**src/rtl/mem_bus_pkg.sv**
```systemverilog
// mem_bus_pkg: state encoding and bus geometry shared by the line engine and main_memory.
package mem_bus_pkg;
    typedef enum logic [2:0] {ST_IDLE, ST_WB, ST_RD, ST_FIN, ST_ERR} state_t;
    localparam int DEF_ADDR_W         = 32;
    localparam int DEF_DATA_W         = 32;
    localparam int DEF_WORDS_PER_LINE = 4;
    function automatic int bytes_per_word(input int data_w);
        return data_w / 8;
    endfunction
    function automatic int word_off_w(input int data_w);
        return $clog2(bytes_per_word(data_w));
    endfunction
    function automatic int line_off_w(input int data_w, input int words);
        return word_off_w(data_w) + $clog2(words);
    endfunction
endpackage

```
**src/rtl/mem_ack_timer.sv**
```systemverilog
// mem_ack_timer: counts unacknowledged request cycles and flags the last allowed one.
module mem_ack_timer #(
    parameter int TIMEOUT = 255
) (
    input  logic i_clk,
    input  logic i_reset,
    input  logic i_clr,
    input  logic i_en,
    output logic o_expire
);
    localparam int CW = $clog2(TIMEOUT + 1);
    logic [CW-1:0] r_cnt;
    always_ff @(posedge i_clk) begin
        if (i_reset || i_clr) r_cnt <= '0;
        else if (i_en)        r_cnt <= r_cnt + 1'b1;
    end
    // Expire on the TIMEOUT-th waiting cycle so the request is never held longer.
    assign o_expire = i_en && (r_cnt == CW'(TIMEOUT - 1));
endmodule

```
**src/rtl/mem_line_engine.sv**
```systemverilog
// mem_line_engine: writes back a dirty victim line, then fills a new line word by word
// over the main_memory request/acknowledge port.
module mem_line_engine
    import mem_bus_pkg::*;
#(
    parameter int ADDR_W         = DEF_ADDR_W,
    parameter int DATA_W         = DEF_DATA_W,
    parameter int WORDS_PER_LINE = DEF_WORDS_PER_LINE,
    parameter int TIMEOUT        = 255
) (
    input  logic                              i_clk,
    input  logic                              i_reset,
    input  logic                              i_start,
    input  logic [ADDR_W-1:0]                 i_fill_addr,
    input  logic                              i_victim_dirty,
    input  logic [ADDR_W-1:0]                 i_victim_addr,
    output logic [$clog2(WORDS_PER_LINE)-1:0] o_wb_idx,
    input  logic [DATA_W-1:0]                 i_wb_data,
    output logic                              o_fill_we,
    output logic [$clog2(WORDS_PER_LINE)-1:0] o_fill_idx,
    output logic [DATA_W-1:0]                 o_fill_data,
    output logic                              o_busy,
    output logic                              o_done,
    output logic                              o_error,
    output logic                              o_mem_req,
    output logic                              o_mem_we,
    output logic [ADDR_W-1:0]                 o_mem_addr,
    output logic [DATA_W-1:0]                 o_mem_wdata,
    input  logic [DATA_W-1:0]                 i_mem_rdata,
    input  logic                              i_mem_ack
);
    localparam int IDX_W  = $clog2(WORDS_PER_LINE);
    localparam int WOFF_W = word_off_w(DATA_W);
    localparam int LOFF_W = line_off_w(DATA_W, WORDS_PER_LINE);
    localparam logic [ADDR_W-1:0] LINE_MASK = ~((ADDR_W'(1) << LOFF_W) - ADDR_W'(1));

    state_t             r_state;
    logic               r_busy;
    logic               r_done;
    logic               r_error;
    logic               r_req;
    logic [IDX_W-1:0]   r_idx;
    logic [ADDR_W-1:0]  r_vbase;
    logic [ADDR_W-1:0]  r_fbase;
    logic               w_ack;
    logic               w_wb;
    logic               w_last;
    logic               w_expire;
    logic [ADDR_W-1:0]  w_addr;

    assign w_ack  = r_req && i_mem_ack;
    assign w_wb   = (r_state == ST_WB);
    assign w_last = (r_idx == IDX_W'(WORDS_PER_LINE - 1));
    assign w_addr = (w_wb ? r_vbase : r_fbase) + (ADDR_W'(r_idx) << WOFF_W);

    // A quiet port keeps the timer cleared, which covers entry into WB and RD.
    mem_ack_timer #(.TIMEOUT(TIMEOUT)) u_timer (
        .i_clk    (i_clk),
        .i_reset  (i_reset),
        .i_clr    (!r_req || i_mem_ack),
        .i_en     (r_req && !i_mem_ack),
        .o_expire (w_expire)
    );

    always_ff @(posedge i_clk) begin
        if (i_reset) begin
            r_state <= ST_IDLE;
            r_busy  <= 1'b0;
            r_done  <= 1'b0;
            r_error <= 1'b0;
            r_req   <= 1'b0;
            r_idx   <= '0;
            r_vbase <= '0;
            r_fbase <= '0;
        end else begin
            r_done  <= 1'b0;
            r_error <= 1'b0;
            case (r_state)
                ST_IDLE: if (i_start) begin
                    r_state <= i_victim_dirty ? ST_WB : ST_RD;
                    r_busy  <= 1'b1;
                    r_idx   <= '0;
                    r_vbase <= i_victim_addr & LINE_MASK;
                    r_fbase <= i_fill_addr & LINE_MASK;
                end
                ST_WB, ST_RD: begin
                    if (!r_req) r_req <= 1'b1;
                    else if (i_mem_ack) begin
                        r_idx <= w_last ? '0 : r_idx + 1'b1;
                        if (w_last) begin
                            r_req   <= 1'b0;
                            r_state <= w_wb ? ST_RD : ST_FIN;
                            r_done  <= !w_wb;
                        end
                    end else if (w_expire) begin
                        r_req   <= 1'b0;
                        r_state <= ST_ERR;
                        r_error <= 1'b1;
                    end
                end
                default: begin
                    r_state <= ST_IDLE;
                    r_busy  <= 1'b0;
                end
            endcase
        end
    end

    assign o_busy      = r_busy;
    assign o_done      = r_done;
    assign o_error     = r_error;
    assign o_mem_req   = r_req;
    assign o_mem_we    = r_req && w_wb;
    assign o_mem_addr  = r_req ? w_addr : '0;
    assign o_mem_wdata = o_mem_we ? i_wb_data : '0;
    assign o_wb_idx    = r_idx;
    assign o_fill_idx  = r_idx;
    assign o_fill_we   = w_ack && (r_state == ST_RD);
    assign o_fill_data = o_fill_we ? i_mem_rdata : '0;
endmodule

```
**config.mk**
```make
export PLATFORM = ihp-sg13g2
export DESIGN_NAME = mem_line_engine
export DESIGN_NICKNAME = d
export VERILOG_FILES = /design/src/rtl/mem_bus_pkg.sv /design/src/rtl/mem_ack_timer.sv /design/src/rtl/mem_line_engine.sv
export SDC_FILE = /design/constraint.sdc
export NUM_CORES = 1
export LEC_CHECK = 0
export BUFFER_PORTS_ARGS = -buffer_cell sg13g2_buf_2
export CORE_UTILIZATION = 40
export CTS_CLUSTER_DIAMETER = 60
export DETAILED_ROUTE_END_ITERATION = 12
export GPL_TIMING_DRIVEN = 0
export PLACE_DENSITY = 0.73
export SLEW_MARGIN = 20
export SYNTH_ARGS = -nofsm -noshare
export SYNTH_HDL_FRONTEND = slang
export SYNTH_SLANG_ARGS = --single-unit
export TNS_END_PERCENT = 30
```
**constraint.sdc**
```tcl
create_clock -name i_clk -period 1.26 [get_ports i_clk]
set_input_delay 0.315 -clock i_clk [delete_from_list [all_inputs] [get_ports i_clk]]
set_output_delay 0.315 -clock i_clk [all_outputs]
set_load 0.005 [all_outputs]
```
# Word level (Yosys, flattened, before mapping)
# Cells that the tools add are included.
totals:
  ff_bits: 73
  out_inout_bits: 106
  inputBits: 133
classes:
  bitwise: 4
  n_eq_ne: 9
  muxes: 24
  addsub: 3
  reduce_logical: 19
ops:
  columns: ["cell", "count"]
  rows:
  - ["two-way mux 32 bit", 4]
  - ["adder 32 x 4 -> 32 bit", 1]
  - ["two-way mux 3 bit", 5]
  - ["two-way mux 2 bit", 5]
  - ["adder 8 x 1 -> 8 bit (second input constant)", 1]
  - ["== test 8 bit (second input constant)", 1]
  - ["AND reduction 4 bit", 2]
  - ["two-way mux 1 bit", 7]
  - ["!= test 2 bit (second input constant)", 3]
  - ["one-hot mux 3 bit (2 select lines)", 1]
  - ["logical AND 1 bit", 5]
  - ["OR reduction 5 bit", 1]
  - ["NOT 1 bit", 4]
  - ["one-hot mux 2 bit (2 select lines)", 1]
  - ["AND reduction 2 bit", 2]
  - ["OR reduction 4 bit", 1]
  - ["== test 3 x 1 -> 1 bit (second input constant)", 1]
  - ["== test 3 x 2 -> 1 bit (second input constant)", 1]
  - ["logical NOT 1 bit", 3]
  - ["logical NOT 3 bit", 1]
  - ["!= test 3 x 2 -> 1 bit (second input constant)", 1]
  - ["!= test 3 bit (second input constant)", 1]
  - ["adder 2 x 1 -> 2 bit (second input constant)", 1]
  - ["== test 2 bit (second input constant)", 1]
  - ["other kinds (4)", 5]

# Longest topological paths before layout
# Gate-level depths: netlist (run 1).
depth:
  ltp_word: 7
  mapped_depth: 7
  ltp_nobuf: 5

# By module
# From an unflattened synthesis (run 1), not the netlist that was laid out.
unflattened:
  hier_cells: 490
  area_unflattened_um2: 7546.1
modules_own_cells:
  columns: ["mod", "n_inst", "seq_area_each_um2", "area_each_um2", "cells_per_inst"]
  rows:
  - ["mem_line_engine", 1, 3184.3, 6804.0, 446]
  - ["mem_ack_timer", 1, 391.9, 742.1, 44]

# Worst setup path before layout (run 1)
# Ideal clock, no wire load.
synth_timing:
  path_type: "input -> register"
  startpoint: "input port i_mem_ack"
  endpoint: "register r_state[1]"
  path_slack_ns: -0.064
  cell_stages: 6
  path_buffers: 1
  arrival_time_ns: 1.202
  t_required_ns: 1.138
  cell_sequence: "buf_8 > or2_1 > or4_1 > a221oi_1 > mux2_2 > a21oi_2"
synth_via:
  elab_chain_len: 5
synth_lines:
  columns: ["element", "line", "source"]
  rows:
  - ["start, declared", "mem_line_engine.sv:30", "input logic i_mem_ack"]
  - ["logical NOT 1 bit", "mem_line_engine.sv:61", ".i_en (r_req && !i_mem_ack),"]
  - ["logical AND 1 bit", "mem_line_engine.sv:61", null]
  - ["logical AND 1 bit", "mem_ack_timer.sv:18", "assign o_expire = i_en && (r_cnt == CW'(TIMEOUT - 1));"]
  - ["!= test 3 x 2 -> 1 bit (no line)", null, null]
  - ["AND reduction 4 bit (no line)", null, null]
  - ["end signal, assigned", "mem_line_engine.sv:80", "r_state <= i_victim_dirty ? ST_WB : ST_RD;"]
  - ["end signal, assigned", "mem_line_engine.sv:92", "r_state <= w_wb ? ST_RD : ST_FIN;"]
  - ["end, declared", "mem_line_engine.sv:37", "state_t r_state;"]
# Parallel ways exist; a longest one is shown, timed or not. The select of a mux whose other input is x is not followed.
# A chain may end at the register's enable or synchronous reset.

# Final worst setup path (run 1)
layout_timing:
  startpoint: "register r_state[1]"
  endpoint: "output port o_mem_addr[24]"
layout_via:
  elab_chain_len: 4
layout_lines:
  columns: ["element", "line", "source"]
  rows:
  - ["== test 3 x 1 -> 1 bit", "mem_line_engine.sv:52", "assign w_wb = (r_state == ST_WB);"]
  - ["two-way mux 32 bit", "mem_line_engine.sv:54", "assign w_addr = (w_wb ? r_vbase : r_fbase) + (ADDR_W'(r_idx) << WOFF_W);"]
  - ["adder 32 x 4 -> 32 bit", "mem_line_engine.sv:54", null]
  - ["two-way mux 32 bit", "mem_line_engine.sv:114", "assign o_mem_addr = r_req ? w_addr : '0;"]
  - ["end, declared", "mem_line_engine.sv:27", "output logic [ADDR_W-1:0] o_mem_addr,"]
# Every way passes these cells.

==> impl_metrics.toml, run 1 <==
[status]
outcome = "finished with violations"
failed_checks = "max-fanout violations, negative setup slack"

[finish]
fillCellCount = 932
drive_gt1_frac = 0.3892
antenna_cells = 0
postLayoutCoreUtil = 0.6486
syn2layout_area_growth_pct = 57.14
nets = 1017

[clock_tree]
clockBufferDepth = 2
clk_pin_slew_ns = 0.04
clockRootBuffer = "buf_4"
cts-htree-levels = 4
cts_sinks = 73
postCtsHoldBufs = 0
clk_latency_ns = 0.33
cts_tree = "done"
cts_buffers = 17

[timing]
fin_hold_ws_ns = 0.1543
rsz0062_at_grt = "true"
drv_fanout = 1
tightest_slew_ns = 0.2944
max_freq_ghz = 0.6048
skew_ns = 0.004713
hold_viol_final = 0
fin_crit_sh = 1.312
drv_slew = 0
final.setup.tns_ns = -33.04
setup_viol = 97
relSlewSlack = 0.8826
setup_slack_ns = -0.3934
post-route-min-period_ns = 1.653

[worst_setup_path]
worstReg2RegEnd = "r_state[1]"
critPathArrivalTime_ns = 1.34
start_kind = "flop"
crit_type = "flop to primary output"
cp_max_fo = 8
ff2ff_setup_slack_ns = -0.01
end_kind = "primary output"
crit_path_frequent_cell = "buf_16"
crit_slowest_cell = "dfrbpq_2"
path_cells = "buf_16 -> nor3_2 -> buf_2 -> buf_8 -> buf_16 -> buf_16 -> nand2_1 -> a21oi_2 -> buf_2"
cp_num_buf_inv = 6
slowest_delay_ns = 0.20
crit_family = "buffers and inverters"
r2r_cells = 6
timing.rr.start = "u_timer.r_cnt[0]"
required_ns = 0.94

[routing]
drt.antenna.violating_nets = 0
routed-via-count = 4499
drc = 0
dr.pass1.iters = 4
metal2_length_um = 12240
wl_um = 22030
highest_layer = "Metal4"
dr_wl_metal4_um = 548
drt_iter0_drc = 217
route.metal3.wl_um = 9241
avgRoutedWirePerCell_um = 24.78
via_per_inst = 5.061

[die]
die_h_um = 170.9
die_x_um = 170.9
fp-row-count = 35
die_area_sq_um = 29220
start_util = 0.4128
num_tap_cells = 0
io_pins = 239
coreArea_sq_um = 17910

[global_routing]
grt_pass1_vias = 4618
grt_max_degree = 17
grt_pass1_wl_um = 32080
grt_use_total = 0.09871
antenna_found_initial = 0
grt.overflow.total = 0

[synthesis]
yosysWarnings = 1
synthCells = 519
yosysSeqAreaShare = 0.4838
synth_area_sq_um = 7392
yosys_register_bits = 73
avgSynthCellArea_sq_um = 14.24
ys_types = 29

[pwr]
swShare = 0.2570
p_comb_frac = 0.340
p_per_area_nw_per_um2 = 698.8
p_clk_frac = 0.200
vdd_drop_max_v = 0.03593
switchingPower_uw = 2086
seqPwrFrac = 0.460
power.internal_uw = 6031
p_leak_uw = 0.4824

[placement]
dp_hpwl_um = 17730
port_buffers = 226
gp_congestion = 0.6103

[hold_path]
hp-start = "i_fill_addr[21]"
hold_class = "input port to flop"
holdPathEnd = "r_fbase[21]"
whs_path_depth = 3

[job]
cap_violations = 0
-- worst reg2reg max path, delay by kind of cell, from the launching register on --
family                 cells  stage delay (ns)
AO/OA/AOI/OAI              2             0.32
AND/OR/NAND/NOR            2             0.32
flip-flops                 1             0.18
buffers and inverters      1             0.08
multiplexers               1             0.25
-- cell usage after synthesis (all sizes together) --
cell    count  area [sq um]
nor3        3         27.22
nand2     152          1103
tiehi       1         7.258
nor4        1         10.89
a21oi      94         858.2
a221oi      1         14.52
tielo       1         7.258
xor2        6         87.09
nand4       2         21.77
or2         3         27.22
a22oi       1         10.85
nor2b       3         27.22
nand3       3         27.22
buf        45         408.2
dfrbpq     73          3576
a21o        1         12.70
o21ai       4         36.29
nand2b     32         290.3
xnor2       2         29.03
and2       69         626.0
nor2       16         119.8
inv         3         16.33
mux2        1         19.96
or3         1         12.70
or4         1         14.52
-- flip-flops by register name, summed over array words and instances, names as in the netlist --
signal         count
r_state            3
r_vbase           28
o_error            1
o_mem_req          1
o_fill_idx         2
o_done             1
o_busy             1
u_timer.r_cnt      8
r_fbase           28
-- per-layer routing --
layer   up-vias  global-route usage
Metal5        -                   0
Metal4        0                   0
Metal3       86              0.1514
Metal2     2034              0.2544
Metal1     2379                   -
-- repair_timing --
action / in CTS / in global routing
gates resized for setup: 97 / 48
setup buffers: 13 / 2
setup endpoints to repair: 147 / 138
pin swaps: 17 / 32
hold endpoints to repair: 0 / 0
-- layout by cell type, fill, tap and decap left out, drive strengths merged --
cell,instances
nor2b,3
a221oi,1
or2,3
nand4,2
mux2,1
xnor2,2
tiehi,73
buf,335
o21ai,4
xor2,6
nor3,3
a21oi,94
nand2,152
nand3,3
nand2b,32
dfrbpq,73
nor2,16
or4,1
inv,10
a22oi,1
nor4,1
or3,1
and2,69
a21o,1
tielo,2
-- area by class of cell --
class / instances / area (sq um) / share of cell area
Sequential cell: 73 / 3582 / 0.3083
Multi-Input combinational cell: 396 / 3560 / 0.3065
Timing Repair Buffer: 276 / 2927 / 0.2520
Buffer: 42 / 553.4 / 0.04764
Tie cell: 75 / 544.3 / 0.04686
Clock buffer: 17 / 391.9 / 0.03374
Clock inverter: 7 / 38.10 / 0.003280
Inverter: 3 / 19.96 / 0.001718
-- worst max-delay path by stage --
stage | startpoint | endpoint | depth (start not counted)
after global placement | r_state[0] | o_mem_addr[14] | 8
after detailed placement | r_state[1] | o_mem_addr[14] | 10
after floorplan | i_mem_ack | r_state[1] | 6
final | r_state[1] | o_mem_addr[24] | 9
after CTS | r_state[1] | o_mem_addr[14] | 9
after global routing | r_state[1] | o_mem_addr[24] | 9
-- logic make-up (layout without fill, tap and decap cells) --
logic type                Yosys count  count (layout)  share of synthesized area
buffers and inverters              48             345                    0.05744
and+or+nand+nor                   286             286                     0.3122
other                               2              75                   0.001964
DFF                                73              73                     0.4838
AOI/OAI and AO/OA                 101             101                     0.1262
muxes                               1               1                   0.002700
xor gates and xnor gates            8               8                    0.01571
-- metrics by stage --
step / total power [uW] / std cells / cell area, sq um / setup WS (ns)
2_1_floorplan: 4901 / 592 / 7922 / 0.004254
3_3_place_gp: 5492 / 818 / 9972 / -0.3197
4_1_cts: 7856 / 886 / 11230 / -0.4197
5_1_grt: 8493 / 889 / 11620 / -0.5072
3_5_place_dp: 5722 / 852 / 10220 / -0.6178
6_report: 8117 / 889 / 11620 / -0.3934
-- power groups by stage --
stage / logic (uW) / registers, uW / clock network, uW
2_1_floorplan: 1190 / 3710 / 0
3_3_place_gp: 1760 / 3730 / 0
3_5_place_dp: 1980 / 3740 / 0
4_1_cts: 2480 / 3730 / 1650
5_1_grt: 3000 / 3760 / 1740
6_report: 2760 / 3730 / 1620
Power figures use the tool's default switching activity.
==> inputs of run 2 (changes only) <==
--- a/config.mk
+++ b/config.mk
@@ -10,7 +10,7 @@
 export CTS_CLUSTER_DIAMETER = 60
 export DETAILED_ROUTE_END_ITERATION = 12
 export GPL_TIMING_DRIVEN = 0
-export PLACE_DENSITY = 0.73
+export PLACE_DENSITY = 0.7
 export SLEW_MARGIN = 20
 export SYNTH_ARGS = -nofsm -noshare
 export SYNTH_HDL_FRONTEND = slang
==> constraint.sdc (replaced) <==
create_clock -name i_clk -period 1.69 [get_ports i_clk]
set_input_delay 0.4225 -clock i_clk [delete_from_list [all_inputs] [get_ports i_clk]]
set_output_delay 0.4225 -clock i_clk [all_outputs]
set_load 0.005 [all_outputs]
==> run 2 against run 1 <==
Compared with the run above:
- the run still ends with max-fanout violations, negative setup slack unresolved
- clock power shrank 25%
- critical path depth decreased by 2
- via count shrank 2.0%
- clock-buffer cell count stayed put
- combinational power down 34%
- critical endpoint is now o_mem_wdata[14]
==> impl_metrics.toml, run 2 (same netlist as run 1, synthesis figures left out) <==
[routing]
drt.antenna.violating_nets = 0
wl_um = 21770
avgRoutedWirePerCell_um = 24.37
routed-via-count = 4409
drt_iter0_drc = 138
dr.pass1.iters = 4
via_per_inst = 4.937
drc = 0

[pwr]
p_per_area_nw_per_um2 = 511.2
p_comb_frac = 0.312
power.internal_uw = 4291
switchingPower_uw = 1504
p_total_uw = 5795
p_leak_uw = 0.4804
swShare = 0.2595
seqPwrFrac = 0.479
vdd_drop_max_v = 0.01064
p_clk_frac = 0.208

[finish]
final_cell_mix = "buf_2, nand2_1, a21oi_1"
reg_top3 = "r_fbase (28), r_vbase (28), u_timer.r_cnt (8)"
layout.cells.non_filler = 893
nets = 1021
layout_commonest_cell = "buf_2"
syn2layout_area_growth_pct = 53.34
antenna_cells = 0
drive_gt1_frac = 0.3595
postLayoutCoreUtil = 0.6329

[worst_setup_path]
critPathArrivalTime_ns = 1.29
path_cells = "nor3_2 -> buf_2 -> and2_2 -> buf_8 -> buf_16 -> and2_1 -> buf_2"
crit_path_frequent_cell = "buf_2"
required_ns = 1.27
cp_max_fo = 8
timing.rr.start = "r_state[0]"
slowest_delay_ns = 0.21
ff2ff_setup_slack_ns = 0.14
cp_num_buf_inv = 4
crit_family = "buffers and inverters"
end_kind = "primary output"
r2r_cells = 11
crit_type = "flop to primary output"
worstReg2RegEnd = "r_vbase[15]"
crit_slowest_cell = "dfrbpq_2"
start_kind = "flop"

[clock_tree]
clockRootBuffer = "buf_4"
clockBufferDepth = 2
clk_latency_ns = 0.33
cts_tree = "done"
clk_pin_slew_ns = 0.03
cts-htree-levels = 4
cts_buffers = 17
cts_sinks = 73

[job]
cap_violations = 0

[timing]
post-route-min-period_ns = 1.712
skew_ns = 0.005315
fin_crit_sh = 1.013
rsz0062_at_grt = "true"
max_freq_ghz = 0.5840
setup_slack_ns = -0.02224
drv_slew = 0
relSlewSlack = 0.8715
setup_viol = 36
tightest_slew_ns = 0.3222
drv_fanout = 1
hold_viol_final = 0
final.setup.tns_ns = -0.5293

[placement]
port_buffers = 226
dp_hpwl_um = 17780
gp_congestion = 0.6185
placed_cells = 853

[global_routing]
antenna_found_initial = 0
grt_pass1_wl_um = 31850
grt_max_degree = 17
grt_pass1_vias = 4537
grt.overflow.total = 0
grt_use_total = 0.09727

[hold_path]
holdPathEnd = "r_fbase[21]"
hp-start = "i_fill_addr[21]"
whs_path_depth = 3
hold_class = "input port to flop"

[status]
outcome = "finished with violations"
failed_checks = "max-fanout violations, negative setup slack"

[die]
die_area_sq_um = 29220
die_x_um = 170.9
fp-row-count = 35
num_tap_cells = 0
coreArea_sq_um = 17910
io_pins = 239
die_h_um = 170.9
start_util = 0.4128
## run 2: changes by cell type in the layout (fill, tap and decap cells not counted), sizes merged
cell | previous run | this run
buf | 335 | 339
## run 2: through the flow
step	hold WS [ns]	setup slack, ns	cell area, sq um
after detailed placement	0.2906	-0.2266	10230
after CTS	0.2448	-0.02275	11120
after floorplan	0.2777	0.2585	7922
after global placement	0.2873	0.02467	9972
final	0.2570	-0.02224	11330
after global routing	0.2163	-0.1586	11330
## run 2: final cells by class
class | count | area [sq um]
Timing Repair Buffer | 280 | 2781
Inverter | 3 | 23.59
Buffer | 42 | 473.6
Tie cell | 75 | 544.3
Clock inverter | 7 | 38.10
Fill cell | 1001 | 6574
Clock buffer | 17 | 391.9
Multi-Input combinational cell | 396 | 3502
Sequential cell | 73 | 3580
## run 2: worst register-to-register path: cells and delay by family (launching register included)
kind                   cells  stage delay, ns
buffers and inverters      7            0.82
and+or+nand+nor            3            0.29
DFF                        1            0.20
AOI/OAI and AO/OA          1            0.09
## run 2: timing repair
action	4_1_cts	5_1_grt
hold buffers	0	0
setup buffers	15	5
endpoints found under the setup margin	90	101
pin swaps	14	28
gates resized for setup	66	28
## run 2: worst max path at each step
stage          startpoint         endpoint  slack, ns  cells after the start
2_1_floorplan   i_mem_ack       r_state[1]       0.26                      6
6_report       r_state[2]  o_mem_wdata[14]      -0.02                      7
3_3_place_gp   r_state[0]   o_mem_addr[14]       0.02                      8
5_1_grt        r_state[0]  o_mem_wdata[27]      -0.16                      8
3_5_place_dp   r_state[0]   o_mem_addr[14]      -0.23                     10
4_1_cts        r_state[2]  o_mem_wdata[14]      -0.02                      7
## run 2: power by group through the flow
stage | clock, uW | combinational [uW] | sequential (uW)
3_5_place_dp | 0 | 1470 | 2790
2_1_floorplan | 0 | 888 | 2770
4_1_cts | 1230 | 1710 | 2770
3_3_place_gp | 0 | 1330 | 2780
6_report | 1210 | 1810 | 2780
5_1_grt | 1320 | 1980 | 2790
## run 2: layer usage
metal,wire [um],up-vias,track usage
Metal5,0,-,0
Metal4,553,0,0
Metal2,12400,1943,0.2559
Metal1,-,2378,-
Metal3,8810,88,0.1451
==> inputs of run 3 (changes only) <==
--- a/config.mk
+++ b/config.mk
@@ -15,4 +15,4 @@
 export SYNTH_ARGS = -nofsm -noshare
 export SYNTH_HDL_FRONTEND = slang
 export SYNTH_SLANG_ARGS = --single-unit
-export TNS_END_PERCENT = 30
+export TNS_END_PERCENT = 10
==> run 3 against run 2 <==
Compared with the run above:
- the run still ends with max-fanout violations, negative setup slack unresolved
- global-route usage stayed put
- hold slack worse by 0.0016 ns
- sequential share of layout area grew 0.081 points
- routed wire length down 0.15%
- clock skew is 0.0054 ns higher
- clock-buffer cell count is the same
- largest cell class unchanged
==> impl_metrics.toml, run 3 (same netlist as run 1, synthesis figures left out) <==
[status]
outcome = "finished with violations"
failed_checks = "max-fanout violations, negative setup slack"

[worst_setup_path]
required_ns = 1.27
timing.rr.start = "r_state[0]"
critPathArrivalTime_ns = 1.29
crit_start = "r_state[2]"
crit_type = "flop to primary output"
end_kind = "primary output"
ff2ff_setup_slack_ns = 0.14
start_kind = "flop"
cp_max_fo = 8

[finish]
reg_top3 = "r_fbase (28), r_vbase (28), u_timer.r_cnt (8)"
drive_gt1_frac = 0.3599
syn2layout_area_growth_pct = 52.95
nets = 1020
layout_commonest_cell = "buf_2"
antenna_cells = 0
final_cell_mix = "buf_2, nand2_1, a21oi_1"
postLayoutCoreUtil = 0.6313

[die]
die_x_um = 170.9
fp-row-count = 35
die_h_um = 170.9
start_util = 0.4128
io_pins = 239
coreArea_sq_um = 17910
num_tap_cells = 0
die_area_sq_um = 29220

[placement]
post-place-ws_ns = -0.2266
gp_congestion = 0.6185
dp_hpwl_um = 17780
port_buffers = 226

[timing]
fin_hold_ws_ns = 0.2554
rsz0062_at_grt = "true"
tightest_slew_ns = 0.3233
max_freq_ghz = 0.5847
skew_ns = 0.01071
hold_viol_final = 0
fin_crit_sh = 1.012
setup_viol = 32
post-route-min-period_ns = 1.710
setup_slack_ns = -0.02023
drv_slew = 0
relSlewSlack = 0.8711
drv_fanout = 1

[pwr]
p_leak_uw = 0.4818
vdd_drop_max_v = 0.01066
p_per_area_nw_per_um2 = 512.1
p_total_uw = 5790

[global_routing]
gr-max-usage-layer = "Metal2"
grt_max_degree = 17
use_metal4 = 0
grt.overflow.total = 0
grt_pass1_vias = 4537
use_metal2 = 0.2559
grt_use_total = 0.09727
grtUsagemetal3 = 0.1451
grt_pass1_wl_um = 31850
antenna_found_initial = 0

[clock_tree]
cts_sinks = 73
clk_latency_ns = 0.33
clk_pin_slew_ns = 0.03
clockRootBuffer = "buf_4"
postCtsHoldBufs = 0
cts_tree = "done"
cts_buffers = 17
clockBufferDepth = 2
cts-htree-levels = 4

[routing]
dr.pass1.iters = 4
metal2_length_um = 12460
wl_um = 21730
route.metal3.wl_um = 8790
drc = 0
drt.antenna.violating_nets = 0
dr_wl_metal4_um = 481
routed-via-count = 4389
via_per_inst = 4.920
drt_iter0_drc = 117
avgRoutedWirePerCell_um = 24.36

[job]
cap_violations = 0

[hold_path]
hold_class = "input port to flop"
hp-start = "i_fill_addr[21]"
[run 3: cell types whose count changed in the layout (fill, tap and decap cells not counted)]
cell,previous run,this run
buf_8,31,32
buf_16,5,4
buf_1,51,50
[run 3: worst max-delay path, stage by stage (launching register included)]
cell and delay [ns]:
dfrbpq_2 0.21, nor3_2 0.14, buf_2 0.12, and2_2 0.15, buf_8 0.10, buf_8 0.07, and2_1 0.08, buf_2 0.08
[run 3: per-layer routing]
metal,vias up,part of all wire
Metal1,2375,-
Metal2,1935,0.57
Metal3,79,0.40
Metal4,0,0.022
Metal5,-,0
[run 3: power by group]
group,internal (uW),switching [uW]
Combinational,876,930
Clock,725,482
Sequential,2690,90.6
[run 3: path summary, 6_finish.rpt]
check                           cells after the start              end
worst max-delay path                                7  o_mem_wdata[10]
worst min-delay path                                3      r_fbase[21]
worst max register to register                     11      r_vbase[15]
worst min register to register                      2      r_fbase[26]
[run 3: layout make-up]
| cell class | count | area (sq um) |
|---|---|---|
| clock inverters | 7 | 38.10 |
| inverters | 3 | 23.59 |
| flip-flops and latches | 73 | 3580 |
| plain buffers | 42 | 473.6 |
| fillers | 1002 | 6603 |
| clock buffers | 17 | 391.9 |
| tie cells | 75 | 544.3 |
| multi-input cells | 396 | 3502 |
| repair buffers | 279 | 2752 |
[run 3: metrics by stage]
| stage | area, sq um | setup TNS (ns) | std cells |
|---|---|---|---|
| global route | 11310 | -10.09 | 892 |
| global placement | 9972 | 0 | 818 |
| finish | 11310 | -0.3805 | 892 |
| floorplan | 7922 | 0 | 592 |
| CTS | 11120 | -0.6747 | 888 |
| detailed placement | 10230 | -3.629 | 853 |
[run 3: what timing repair did]
action                                  in CTS  in global routing
pin swaps                                   14                 24
resized for setup                           66                 27
endpoints found under the setup margin      90                101
setup buffers                               15                  4
endpoints found under the hold margin        0                  0
